==> config.mk <==
export PLATFORM = asap7
export DESIGN_NAME = vlc_phase_tracker
export DESIGN_NICKNAME = d
export VERILOG_FILES = /design/src/rtl/vlc_phase_tracker_pkg.sv /design/src/rtl/strobe_edge_det.sv /design/src/rtl/vlc_phase_tracker.sv
export SDC_FILE = /design/constraint.sdc
export NUM_CORES = 1
export LEC_CHECK = 0
export ABC_AREA = 1
export BUFFER_PORTS_ARGS = -buffer_cell BUFx3_ASAP7_75t_R
export CAP_MARGIN = 5
export CORE_AREA = 1.2 1.2 14.8 15
export CORNER = WC
export DETAILED_ROUTE_END_ITERATION = 10
export DIE_AREA = 0 0 16 16.2
export GPL_ROUTABILITY_DRIVEN = 0
export PLACE_DENSITY = 0.62
export SLEW_MARGIN = 20
export SYNTH_ARGS = -nofsm -noshare
export SYNTH_HDL_FRONTEND = slang
export SYNTH_HIERARCHICAL = 1
export SYNTH_MINIMUM_KEEP_SIZE = 0
export SYNTH_SLANG_ARGS = --single-unit
==> constraint.sdc <==
# times in ps, capacitances in fF
create_clock -name clock -period 1870 [get_ports clock]
set_input_delay 374 -clock clock [delete_from_list [all_inputs] [get_ports clock]]
set_output_delay 374 -clock clock [all_outputs]
set_load 2 [all_outputs]
==> src/rtl/vlc_phase_tracker_pkg.sv <==
// Shared definitions for the VLC slice phase tracker: phase-state encoding,
// AC codewords per block and the block_num range check.
package vlc_phase_tracker_pkg;

  typedef enum logic [2:0] {
    PH_IDLE    = 3'd0,
    PH_DC      = 3'd1,
    PH_WAIT_AC = 3'd2,
    PH_AC      = 3'd3,
    PH_DONE    = 3'd4
  } phase_e;

  // AC coefficients per 8x8 block (DC coefficient excluded).
  localparam int AC_PER_BLOCK = 63;

  // A slice must carry at least one block and no more than max_blocks.
  function automatic logic block_num_ok(input logic [31:0] n, input int max_blocks);
    return (n != 32'd0) && (n <= 32'(max_blocks));
  endfunction

endpackage

==> src/rtl/strobe_edge_det.sv <==
// Falling-edge detector for an idle-high sequencer strobe. The history
// register resets to 1 so a strobe already low out of reset reads as an edge.
module strobe_edge_det (
  input  logic clock,
  input  logic reset,
  input  logic strobe,
  output logic fall_edge
);

  logic prev_q;

  // Remember last cycle's strobe level.
  always_ff @(posedge clock or posedge reset) begin
    if (reset) begin
      prev_q <= 1'b1;
    end else begin
      prev_q <= strobe;
    end
  end

  assign fall_edge = prev_q & ~strobe;

endmodule

==> src/rtl/vlc_phase_tracker.sv <==
// Slice DC/AC phase tracker. Turns the sequencer's dc/ac strobes into phase
// transitions, counts VLC codewords per phase, accumulates their bit lengths
// and reports slice completion or protocol violations to the packer.
module vlc_phase_tracker
  import vlc_phase_tracker_pkg::*;
#(
  parameter int MAX_BLOCKS = 8,
  parameter int LEN_W      = 5,
  parameter int BITS_W     = 32
) (
  input  logic              clock,
  input  logic              reset,
  input  logic [31:0]       block_num,
  input  logic              dc_vlc_reset,
  input  logic              ac_vlc_reset,
  input  logic              vlc_valid,
  input  logic [LEN_W-1:0]  vlc_len,
  output logic              dc_phase,
  output logic              ac_phase,
  output logic [31:0]       block_index,
  output logic [5:0]        coef_index,
  output logic [BITS_W-1:0] slice_bits,
  output logic              slice_done,
  output logic              proto_error
);

  // Internal counters only need to span the legal slice size.
  localparam int BLK_W = $clog2(MAX_BLOCKS + 1);
  localparam int CNT_W = $clog2(AC_PER_BLOCK * MAX_BLOCKS + 1);

  // ---------------------------------------------------------------------
  // Strobe edge detection: index 0 = DC strobe, index 1 = AC strobe
  // ---------------------------------------------------------------------
  logic [1:0] strobes;
  logic [1:0] edges;
  logic       dc_edge;
  logic       ac_edge;

  assign strobes = {ac_vlc_reset, dc_vlc_reset};

  generate
    for (genvar gi = 0; gi < 2; gi++) begin : g_edge
      strobe_edge_det u_edge (
        .clock     (clock),
        .reset     (reset),
        .strobe    (strobes[gi]),
        .fall_edge (edges[gi])
      );
    end
  endgenerate

  assign dc_edge = edges[0];
  assign ac_edge = edges[1];

  // ---------------------------------------------------------------------
  // State
  // ---------------------------------------------------------------------
  phase_e             state_q, state_d;
  logic [BLK_W-1:0]   bn_q, bn_d;        // block count latched on DC edge
  logic [BLK_W-1:0]   blk_q, blk_d;      // block index within current phase
  logic [5:0]         coef_q, coef_d;    // AC coefficient index 1..63
  logic [CNT_W-1:0]   cnt_q, cnt_d;      // AC codewords accepted this slice
  logic [BITS_W-1:0]  bits_q, bits_d;
  logic               err_q, err_d;

  logic               bn_ok;
  logic [CNT_W-1:0]   ac_target;
  logic [BITS_W:0]    bits_sum;
  logic [BITS_W-1:0]  bits_sat;
  logic               err_set;
  logic               start_slice;

  assign bn_ok     = block_num_ok(block_num, MAX_BLOCKS);
  assign ac_target = CNT_W'(bn_q) * CNT_W'(AC_PER_BLOCK);

  // One extra carry bit tells us the accumulator would overflow; clamp then.
  assign bits_sum = {1'b0, bits_q} + {{(BITS_W + 1 - LEN_W){1'b0}}, vlc_len};
  assign bits_sat = bits_sum[BITS_W] ? {BITS_W{1'b1}} : bits_sum[BITS_W-1:0];

  // Next-state logic: a DC edge outranks everything else in the cycle; errors
  // raised in the cycle are applied after any clear so they always stick.
  always_comb begin
    state_d     = state_q;
    bn_d        = bn_q;
    blk_d       = blk_q;
    coef_d      = coef_q;
    cnt_d       = cnt_q;
    bits_d      = bits_q;
    err_d       = err_q;
    err_set     = 1'b0;
    start_slice = 1'b0;

    if (dc_edge) begin
      if (state_q == PH_IDLE || state_q == PH_DONE) begin
        // A simultaneous AC edge or a stray codeword is still a violation.
        if (ac_edge || vlc_valid) err_set = 1'b1;
        if (bn_ok) begin
          err_d       = 1'b0;
          start_slice = 1'b1;
        end else begin
          err_set = 1'b1;
          state_d = PH_IDLE;
        end
      end else begin
        // DC edge mid-slice: flag it and restart with a fresh latch.
        err_set = 1'b1;
        if (bn_ok) start_slice = 1'b1;
        else       state_d     = PH_IDLE;
      end

      if (start_slice) begin
        state_d = PH_DC;
        bn_d    = block_num[BLK_W-1:0];
        blk_d   = '0;
        coef_d  = '0;
        cnt_d   = '0;
        bits_d  = '0;
      end
    end else begin
      case (state_q)
        PH_IDLE: begin
          if (ac_edge || vlc_valid) err_set = 1'b1;
        end

        PH_DC: begin
          if (ac_edge) err_set = 1'b1;
          if (vlc_valid) begin
            bits_d = bits_sat;
            if (blk_q == bn_q - 1'b1) begin
              state_d = PH_WAIT_AC;
              blk_d   = '0;
            end else begin
              blk_d = blk_q + 1'b1;
            end
          end
        end

        PH_WAIT_AC: begin
          if (vlc_valid) err_set = 1'b1;
          if (ac_edge) begin
            state_d = PH_AC;
            blk_d   = '0;
            coef_d  = 6'd1;
            cnt_d   = '0;
          end
        end

        PH_AC: begin
          // Codeword is accounted before the closing edge is judged.
          if (vlc_valid) begin
            if (cnt_q != ac_target) begin
              bits_d = bits_sat;
              cnt_d  = cnt_q + 1'b1;
              // Indices freeze on the final codeword instead of wrapping past the slice.
              if ((cnt_q + 1'b1) != ac_target) begin
                if (coef_q == 6'(AC_PER_BLOCK)) begin
                  coef_d = 6'd1;
                  blk_d  = blk_q + 1'b1;
                end else begin
                  coef_d = coef_q + 1'b1;
                end
              end
            end else begin
              err_set = 1'b1;
            end
          end
          if (ac_edge) begin
            if (cnt_d == ac_target) begin
              state_d = PH_DONE;
            end else begin
              err_set = 1'b1;
              state_d = PH_IDLE;
            end
          end
        end

        PH_DONE: begin
          if (ac_edge || vlc_valid) err_set = 1'b1;
          state_d = PH_IDLE;
        end

        default: begin
          state_d = PH_IDLE;
        end
      endcase
    end

    if (err_set) err_d = 1'b1;
  end

  // State and counter registers.
  always_ff @(posedge clock or posedge reset) begin
    if (reset) begin
      state_q <= PH_IDLE;
      bn_q    <= '0;
      blk_q   <= '0;
      coef_q  <= '0;
      cnt_q   <= '0;
      bits_q  <= '0;
      err_q   <= 1'b0;
    end else begin
      state_q <= state_d;
      bn_q    <= bn_d;
      blk_q   <= blk_d;
      coef_q  <= coef_d;
      cnt_q   <= cnt_d;
      bits_q  <= bits_d;
      err_q   <= err_d;
    end
  end

  // ---------------------------------------------------------------------
  // Outputs: indices only mean something while a counting phase is active.
  // ---------------------------------------------------------------------
  assign dc_phase    = (state_q == PH_DC);
  assign ac_phase    = (state_q == PH_AC);
  assign slice_done  = (state_q == PH_DONE);
  assign block_index = (dc_phase || ac_phase) ? {{(32 - BLK_W){1'b0}}, blk_q} : 32'd0;
  assign coef_index  = ac_phase ? coef_q : 6'd0;
  assign slice_bits  = bits_q;
  assign proto_error = err_q;

endmodule
==> run_results.csv, run 1 <==
group,metric,value,unit
outcome,outcome,"complete, no violations",
global_routing,maximum_number_of_pins_on_one_net_before_global_route_repair,33,
timing,fin_ws,785,ps
synthesis,synth.avg_cell_area,0.122,um^2
synthesis,ys_warn_count,34,
critical_path,timing.critical_path.arrival,1143,ps
global_routing,global_route.usage.total,7.87,%
critical_path,crit_path_max_incr_delay,136,ps
timing,fmaxAchievable,922,MHz
place,numPortBuffers,87,
clocking,tritoncts.num_buffers,9,
detailed_routing,route.vias.total,5713,
global_routing,overflow,0,
floorplanning,floorplan.initialDensity,41.6,%
finish,layout.cells.non_filler,862,
synthesis,postSynthRegisterBits,61,
detailed_routing,wirelength,1.67,mm
critical_path,cp_endpoint_kind,"flip-flop",
global_routing,first_global_vias,5402,
floorplanning,placementRows,50,
critical_path,crit_fanout,20,
detailed_routing,remaining_drc_errors,0,
place,place.detailed.hpwl,1.30,mm
critical_path,r2r_setup_slack,957,ps
clocking,cts_resized,0,
timing,finalMaxSlewViolations,0,
synthesis,ys_types,47,
critical_path,critical_path.startpoint_type,"primary input",
synthesis,synth_area,76.0,um^2
clocking,clock_tree.root_cell,"BUFx4",
floorplanning,die_ht,16.2,um
synthesis,most_frequent_cells_after_synthesis,"96 x INVx1, 62 x NAND2x1, 61 x DFFASRHQNx1, 52 x NOR2x1, 48 x AO21x1",
critical_path,crit_type,"in -> reg",
power,pwr-share-seq,28.5,%
detailed_routing,drt_iter0_drc,131,
floorplanning,design.core.area,183,um^2
critical_path,critical_path.slowest_cell,"AND3x1",
synthesis,ys_seq_area_share,30.4,%
power,power.density_cell_area,1520,mW/mm^2
power,power.switching,0.0000584,W
detailed_routing,detailedRoute.firstPassIterationCount,4,
finish,filler_cell_count,1072,
synthesis,yosys.area.top_type_share,30.4,%
timing,final.period_utilization,58.0,%
clocking,clk_path_buf_depth,2,
timing,rsz0062_at_grt,"false",
clocking,cts.sinks,61,
global_routing,grt_first_pass_wirelength,2.67,mm
detailed_routing,per_cell_via_count_in_the_routed_design,6.63,
synthesis,synthMostInstantiatedCell,"INVx1",
timing,tightest_slew,212,ps
timing,setup_violations,0,
power,maximum_ir_drop_on_the_vdd_rail,0.550,mV
clocking,cts_hold_buf,0,
clocking,cts_post_setup_buffers_inserted,0,
power,p_leak,976,nW
power,netSwitchingFraction,43.8,%
synthesis,postSynth.asyncResetShare,100,%
detailed_routing,antenna_violating_nets_post_route,0,
worst_hold_path,min-delay-path-class,"reg -> reg",
timing,setup_tns,0,ps
run,number_of_max_cap_violations,0,
clocking,clk_pin_slew_worst_paths,34,ps
power,clockPowerShare,16.5,%
critical_path,cp.required,1928,ps
floorplanning,boundaryPins,116,
timing,timing_hold_violations_final,0,
synthesis,ys_top_cells_by_area,"DFFASRHQNx1 30%, NAND2x1 7.1%, NOR2x1 6.0%",
finish,fin_nets,802,
synthesis,postSynthCellCount,623,
clocking,htreeDepth,3,
synthesis,dominantRegCellSynth,"DFFASRHQNx1",
power,finalPower,0.000133,W
place,post_placement_setup_slack,682,ps
power,internal-power,0.0000740,W
timing,clock_skew,5.94,ps
detailed_routing,drt-wirelength-per-cell,1.94,um
critical_path,cp_cell_sequence,"BUFx3 > NAND2x1 > FAx1 > OA22x2 > AO22x1 > FAx1 > OR2x2 > NOR2x1 > NAND2x1 > OR3x1 > NOR2x1 > AND3x1 > AND3x1 > INVx1 > OA21x2 > OAI22x1",
timing,period_minus_slack,1085,ps
finish,post_route_cells_drive_above_1_share,25.5,%
synthesis,synth_top_cell_by_area,"DFFASRHQNx1",
timing,worst_hold_slack,85.7,ps
floorplanning,dieWidth,16,um
clocking,clock_latency,92,ps
power,pwr-share-comb,55.0,%
place,place_inst,842,
finish,synthToLayoutAreaGrowth,15.6,%
clocking,tritoncts,"built",
finish,antenna_cells,0,
timing,maxSlewHeadroom,33.7,%
floorplanning,die_area,259,um^2
## state kept, by name (all words and copies together), names as in the netlist
register / cells
cnt_q: 9
coef_q: 6
state_q: 3
g_edge.u_edge/prev_q: 2
bn_q: 4
slice_bits: 32
proto_error: 1
blk_q: 4
## per-stage QoR
stage,instance area [um^2],utilization (%)
after floorplan,79.8,-
after global placement,85.5,46.7
after detailed placement,85.8,46.9
after CTS,87.4,47.7
after global routing,87.9,48.0
final,87.9,48.0
## placed cells by master (no fill, tap or decap), types with 4 or more instances in the layout
master        n
AND2x2       13
AND3x1       32
AO21x1       48
AO22x1       23
AO32x1       11
AOI21x1      14
BUFx3        90
BUFx4         9
DFFASRHQNx1  61
INVx1        95
INVx2         5
INVx3         5
NAND2x1      62
NAND2x2       5
NAND3x1      13
NOR2x1       52
NOR2x2        6
NOR3x1        5
OA21x2       12
OAI21x1      25
OAI22x1       4
OR2x2         4
OR3x1        14
OR4x1         8
TIEHIx1      61
TIELOx1      28
XOR2x2       28
## worst max-delay path: cells and delay by family
kind                     cells  cell delay [ps]
adder cells (fa/ha/maj)      2               86
AND/OR/NAND/NOR              8              424
AO/OA/AOI/OAI                4              154
buffers and inverters        2              100
## final cells by class
| class | count | area, um^2 | area share [%] |
|---|---|---|---|
| timing repair buffer | 96 | 8.57 | 9.76 |
| multi-input combinational | 397 | 43.1 | 49.1 |
| tap | 100 | 2.92 | 3.32 |
| inverter | 103 | 4.67 | 5.31 |
| tie | 89 | 3.89 | 4.43 |
| clock buffer | 11 | 1.17 | 1.33 |
| clock inverter | 5 | 0.423 | 0.481 |
| sequential | 61 | 23.1 | 26.3 |
## layer usage
metal | GRT usage (%) | up-vias | wire length, um
M1 | - | 2168 | -
M4 | 2.59 | 93 | 142
M6 | 0 | 0 | 0
M3 | 15.7 | 343 | 807
M2 | 17.1 | 3109 | 622
M7 | 0 | - | 0
M5 | 2.99 | 0 | 99
## logic make-up (layout without fill, tap and decap cells)
| group | Yosys count | in the layout | synth area share (%) |
|---|---|---|---|
| other | 4 | 89 | 0.230 |
| xor gates and xnor gates | 31 | 31 | 6.58 |
| adders and majority gates | 3 | 3 | 0.805 |
| and+or+nand+nor | 220 | 220 | 28.5 |
| AOI/OAI and AO/OA | 143 | 143 | 20.8 |
| DFF | 61 | 61 | 30.4 |
| buffers and inverters | 161 | 215 | 12.7 |
## path summary, 6_finish.rpt
path	start	end	cells after the start
worst min-delay path	slice_bits[31]	slice_bits[31]	1
worst min register to register	slice_bits[31]	slice_bits[31]	1
worst max-delay path	vlc_len[0]	slice_bits[21]	16
max in group asynchronous	reset	blk_q[3]	3
worst max register to register	slice_bits[0]	slice_bits[21]	16
min in group asynchronous	reset	g_edge[1].u_edge/prev_q	2
## power by group through the flow
stage	Sequential (W)	Clock [W]	Combinational [W]
3_3_place_gp	0.0000386	0	0.0000718
6_report	0.0000380	0.0000220	0.0000733
3_5_place_dp	0.0000387	0	0.0000731
2_1_floorplan	0.0000361	0	0.0000634
4_1_cts	0.0000381	0.0000224	0.0000733
5_1_grt	0.0000386	0.0000235	0.0000775
No activity file was read; power rests on OpenSTA's default activity.
==> run 2: changes to the inputs <==
PLACE_DENSITY = 0.64   (was 0.62)
clock period = 950 ps   (was 1870 ps; I/O delays follow)
==> run 2 against run 1 <==
  * Power increased by 99%
  * Clock skew increased by 1.3 ps
  * First-iteration DRC count decreased by 39%
  * Routed wire length decreased by 0.84%
  * Count of clock-buffer cells in the layout increased by 3
  * Combinational power increased by 94%
  * Cell count increased by 0.12%
  * Hold slack got worse by 2.0 ps
  * Sequential share of layout area about the same
==> run_results.csv, run 2 (synthesis gave the netlist of run 1 again) <==
group,metric,value,unit
power,pwr-share-comb,53.6,%
critical_path,r2r.worst_path.cells,18,
timing,period_minus_slack,835,ps
finish,number_of_flip_flops_under_the_largest_register_name,32,
clocking,tritoncts.num_buffers,9,
power,maximum_ir_drop_on_the_vdd_rail,1.35,mV
floorplanning,design.core.area,183,um^2
timing,finalMaxSlewViolations,0,
critical_path,cp.required,1007,ps
clocking,cts.sinks,61,
critical_path,critical_path.startpoint_type,"flip-flop",
global_routing,grt_first_pass_wirelength,2.66,mm
critical_path,reg2reg_from,"slice_bits[0]",
clocking,htreeDepth,3,
global_routing,first_global_vias,5515,
run,number_of_max_cap_violations,0,
finish,post_route_cells_drive_above_1_share,25.6,%
detailed_routing,route.vias.total,5657,
outcome,outcome,"complete, no violations",
detailed_routing,antenna_violating_nets_post_route,0,
timing,setup_violations,0,
finish,mostFrequentLayoutCells,"95 x INVx1, 87 x BUFx3, 62 x NAND2x1, 61 x DFFASRHQNx1, 61 x TIEHIx1",
critical_path,crit_path_max_incr_delay,89,ps
critical_path,critical_path.slowest_cell,"DFFASRHQNx1",
clocking,cts_post_setup_buffers_inserted,0,
timing,timing_hold_violations_final,0,
finish,antenna_cells,0,
floorplanning,placementRows,50,
clocking,clock_tree.root_cell,"BUFx4",
finish,fin_nets,803,
clocking,clock_latency,93,ps
critical_path,critical-path-top-delay-family,"simple AND/OR/NAND/NOR gates",
timing,setup_tns,0,ps
floorplanning,die_ht,16.2,um
finish,filler_cell_count,972,
floorplanning,dieWidth,16,um
timing,tightest_slew,241,ps
clocking,clk_path_buf_depth,2,
timing,maxSlewHeadroom,24.8,%
detailed_routing,detailedRoute.firstPassIterationCount,4,
clocking,cts_hold_buf,0,
finish,most_frequent_standard_cell_in_the_layout_excluding_fill_and_tap_cells,"INVx1",
power,internal-power,0.000151,W
floorplanning,die_area,259,um^2
detailed_routing,per_cell_via_count_in_the_routed_design,6.56,
place,numPortBuffers,87,
finish,synthToLayoutAreaGrowth,15.5,%
critical_path,cp_cell_sequence,"INVx1 > NAND2x1 > FAx1 > OA22x2 > AO22x1 > FAx1 > OR2x2 > NOR2x1 > NAND2x1 > OR3x1 > NOR2x1 > BUFx2 > AND3x1 > AND2x2 > INVx1 > OR3x1 > AND3x1 > OAI22x1",
power,p_leak,970,nW
timing,final.period_utilization,87.9,%
power,power.switching,0.000113,W
critical_path,cp_endpoint_kind,"flip-flop",
detailed_routing,drt-wirelength-per-cell,1.92,um
power,netSwitchingFraction,42.7,%
place,place.detailed.hpwl,1.30,mm
timing,fmaxAchievable,1200,MHz
detailed_routing,wirelength,1.66,mm
global_routing,maximum_number_of_pins_on_one_net_before_global_route_repair,32,
worst_hold_path,hold_path_startpoint,"coef_q[5]",
critical_path,worst_r2r_endpoint,"slice_bits[25]",
clocking,tritoncts,"built",
floorplanning,floorplan.initialDensity,41.6,%
critical_path,crit_fanout,9,
worst_hold_path,worstHoldPathCells,1,
global_routing,global_route.usage.total,7.89,%
power,clockPowerShare,18.2,%
floorplanning,boundaryPins,116,
finish,post-route-util,48.0,%
power,power.density_cell_area,3020,mW/mm^2
clocking,clk_pin_slew_worst_paths,33,ps
timing,clock_skew,7.27,ps
global_routing,overflow,0,
clocking,cts_resized,0,
critical_path,r2r_setup_slack,115,ps
worst_hold_path,min-delay-path-class,"reg -> reg",
critical_path,timing.critical_path.arrival,893,ps
detailed_routing,remaining_drc_errors,0,
timing,rsz0062_at_grt,"false",
detailed_routing,drt_iter0_drc,80,
worst_hold_path,timing.hold.worst_endpoint,"coef_q[5]",
critical_path,crit_type,"reg -> reg",
critical_path,critical_path_buf_inv_count,3,
power,pwr-share-seq,28.2,%
## run 2: changes by cell type in the layout (fill, tap and decap cells not counted), sizes merged
cell / before / now
INV: 108 / 105
BUF: 107 / 111
## run 2: area by class of cell
type	count	area (um^2)	share of cell area, %
inverter	103	4.67	5.31
clock inverter	2	0.160	0.183
sequential	61	23.1	26.3
timing repair buffer	97	8.34	9.49
tie	89	3.89	4.43
clock buffer	14	1.65	1.88
multi-input combinational	397	43.1	49.1
tap	100	2.92	3.32
## run 2: worst register-to-register path, delay by kind of cell, from the launching register on
kind	cells	stage delay, ps
buf+inv	3	96
flops	1	89
simple gates	10	420
fa+ha+maj	2	88
compound gates	3	108
## run 2: power groups by stage
stage               clock (W)  sequential (W)  combinational (W)
detailed placement          0       0.0000760           0.000142
floorplan                   0       0.0000710           0.000124
global placement            0       0.0000759           0.000141
global route        0.0000516       0.0000760           0.000151
CTS                 0.0000495       0.0000749           0.000143
finish              0.0000485       0.0000749           0.000142
## run 2: worst max path at each step
| stage | startpoint | endpoint | slack, ps | cells after the start |
|---|---|---|---|---|
| 3_5_place_dp | vlc_len[0] | slice_bits[18] | 25 | 20 |
| 5_1_grt | slice_bits[0] | slice_bits[25] | 72 | 18 |
| 2_1_floorplan | vlc_len[0] | slice_bits[18] | 68 | 19 |
| 4_1_cts | slice_bits[0] | slice_bits[25] | 116 | 18 |
| 3_3_place_gp | vlc_len[0] | slice_bits[18] | 37 | 20 |
| 6_report | slice_bits[0] | slice_bits[25] | 115 | 18 |
## run 2: per-layer routing
| metal | global-route usage [%] | wire (um) |
|---|---|---|
| M6 | 0 | 0 |
| M2 | 16.5 | 605 |
| M4 | 2.41 | 141 |
| M7 | 0 | 0 |
| M3 | 16.4 | 817 |
| M5 | 3.04 | 93 |
## run 2: stage by stage
| step | std cells | hold WS [ps] | cell area (um^2) | setup slack (ps) | power [W] |
|---|---|---|---|---|---|
| finish | 863 | 83.7 | 87.8 | 115 | 0.000266 |
| global route | 863 | 78.4 | 87.8 | 72.4 | 0.000278 |
| CTS | 863 | 83.0 | 87.8 | 116 | 0.000267 |
| detailed placement | 847 | 84.8 | 86.0 | 24.8 | 0.000219 |
| global placement | 847 | 84.2 | 86.0 | 37.4 | 0.000217 |
| floorplan | 708 | 80.5 | 79.8 | 67.6 | 0.000195 |
==> run 3: changes to the inputs <==
CORE_AREA = 1.2 1.2 16.1 16.3   (was 1.2 1.2 14.8 15)
CTS_CLUSTER_SIZE = 14   (was not set)
DIE_AREA = 0 0 17.3 17.5   (was 0 0 16 16.2)
PLACE_DENSITY = 0.56   (was 0.64)
==> run 3 against run 2 <==
  * Cell count is 0.93% higher
  * Combinational power hardly changed
  * Clock power is 12% lower
  * Sequential power hardly changed
  * Count of clock-buffer cells in the layout is 1 lower
  * Core utilization is 8.1 points lower
  * Cell area hardly changed
  * Critical endpoint is now slice_bits[18]
==> run_results.csv, run 3 (synthesis gave the netlist of run 1 again) <==
group,metric,value,unit
outcome,outcome,"complete, no violations",
finish,most_frequent_standard_cell_in_the_layout_excluding_fill_and_tap_cells,"INVx1",
timing,rsz0062_at_grt,"false",
timing,tightest_slew,242,ps
clocking,cts.sinks,61,
finish,synthToLayoutAreaGrowth,15.6,%
clocking,cts_post_setup_buffers_inserted,0,
finish,number_of_flip_flops_under_the_largest_register_name,32,
floorplanning,design.core.area,221,um^2
floorplanning,placementRows,55,
critical_path,r2r.worst_path.cells,20,
critical_path,critical_path.startpoint_type,"primary input",
floorplanning,floorplan.initialDensity,34.5,%
timing,setup_tns,0,ps
timing,final.period_utilization,88.5,%
run,number_of_max_cap_violations,0,
floorplanning,boundaryPins,116,
critical_path,crit_type,"in -> reg",
clocking,clk_path_buf_depth,2,
power,power.density_cell_area,2950,mW/mm^2
floorplanning,die_area,303,um^2
finish,antenna_cells,0,
critical_path,cp.required,1009,ps
timing,setup_violations,0,
place,numPortBuffers,87,
clocking,htreeDepth,3,
critical_path,cp_endpoint_kind,"flip-flop",
detailed_routing,route.vias.total,5690,
global_routing,overflow,0,
finish,filler_cell_count,1165,
clocking,clock_latency,91,ps
place,detailed_place.area,86.4,um^2
clocking,cts_hold_buf,0,
detailed_routing,per_cell_via_count_in_the_routed_design,6.53,
clocking,tritoncts.num_buffers,9,
critical_path,r2r_setup_slack,122,ps
place,place.detailed.hpwl,1.34,mm
clocking,clk_pin_slew_worst_paths,32,ps
power,finalPower,0.000259,W
timing,finalMaxSlewViolations,0,
global_routing,grt_first_pass_wirelength,2.67,mm
detailed_routing,antenna_violating_nets_post_route,0,
finish,fin_nets,803,
finish,post_route_cells_drive_above_1_share,25.4,%
clocking,cts_resized,0,
critical_path,crit_fanout,4,
detailed_routing,wirelength,1.69,mm
detailed_routing,detailedRoute.firstPassIterationCount,4,
finish,mostFrequentLayoutCells,"95 x INVx1, 87 x BUFx3, 62 x NAND2x1, 61 x DFFASRHQNx1, 61 x TIEHIx1",
worst_hold_path,min-delay-path-class,"reg -> reg",
clocking,tritoncts,"built",
power,maximum_ir_drop_on_the_vdd_rail,1.19,mV
detailed_routing,remaining_drc_errors,0,
timing,period_minus_slack,841,ps
global_routing,global_route.usage.total,6.80,%
detailed_routing,drt-wirelength-per-cell,1.94,um
detailed_routing,drt_iter0_drc,83,
floorplanning,dieWidth,17.3,um
floorplanning,die_ht,17.5,um
finish,regArea,23.1,um^2
global_routing,maximum_number_of_pins_on_one_net_before_global_route_repair,32,
timing,maxSlewHeadroom,24.5,%
worst_hold_path,worstHoldPathCells,1,
power,p_leak,969,nW
timing,fmaxAchievable,1190,MHz
timing,timing_hold_violations_final,0,
global_routing,first_global_vias,5380,
timing,clock_skew,6.33,ps
finish,multi_input_gate_area_in_the_final_layout,43.1,um^2
clocking,clock_tree.root_cell,"BUFx4",
critical_path,timing.critical_path.arrival,899,ps
finish,post_route_cell_area,87.9,um^2
[run 3: cell count changes in the layout (fill, tap and decap cells not counted), sizes merged]
cell | previous run | this run
BUF | 111 | 110
INV | 105 | 104
[run 3: final timing paths]
path                               start                      end
min                            coef_q[5]                coef_q[5]
max reg2reg                slice_bits[0]           slice_bits[18]
max                           vlc_len[0]           slice_bits[18]
max in group asynchronous          reset                 cnt_q[7]
min in group asynchronous          reset  g_edge[1].u_edge/prev_q
min reg2reg                    coef_q[5]                coef_q[5]
[run 3: report_power, final]
group	switching [W]	total [W]	internal, W
sequential	0.0000142	0.0000747	0.0000604
clock	0.0000210	0.0000425	0.0000214
combinational	0.0000755	0.000142	0.0000657
[run 3: metal layers]
metal / vias up / track usage (%) / wire length (um)
M1: 2167 / - / -
M6: 0 / 0 / 0
M2: 3122 / 14.9 / 645
M3: 317 / 13.8 / 835
M7: - / 0 / 0
M4: 84 / 2.40 / 136
M5: 0 / 2.02 / 72
[run 3: critical path, stage by stage]
cell and delay (ps):
BUFx3 24, NAND2x1 28, FAx1 41, OA22x2 48
AO22x1 46, FAx1 44, OR2x2 51, NOR2x1 23
NAND2x1 33, OR3x1 44, NOR2x1 33, AND2x2 44
NAND2x1 30, NOR2x1 36, NAND2x1 28, INVx1 23
NAND2x1 31, XOR2x2 49, NAND2x1 16, AO22x2 35
[run 3: area by class of cell]
type | instances | area share [%]
multi-input combinational | 397 | 49.0
sequential | 61 | 26.3
timing repair buffer | 97 | 9.57
inverter | 103 | 5.31
tie | 89 | 4.43
tap | 110 | 3.65
clock buffer | 13 | 1.64
clock inverter | 1 | 0.0829
[run 3: through the flow]
| step | hold slack (ps) | util, % | cells | setup WS, ps |
|---|---|---|---|---|
| after floorplan | 80.5 | - | 708 | 67.6 |
| after global placement | 85.0 | 39.2 | 857 | 22.3 |
| after detailed placement | 84.3 | 39.2 | 857 | 12.3 |
| after CTS | 84.3 | 39.9 | 871 | 110 |
| after global routing | 81.1 | 39.9 | 871 | 72.8 |
| final | 83.7 | 39.9 | 871 | 109 |
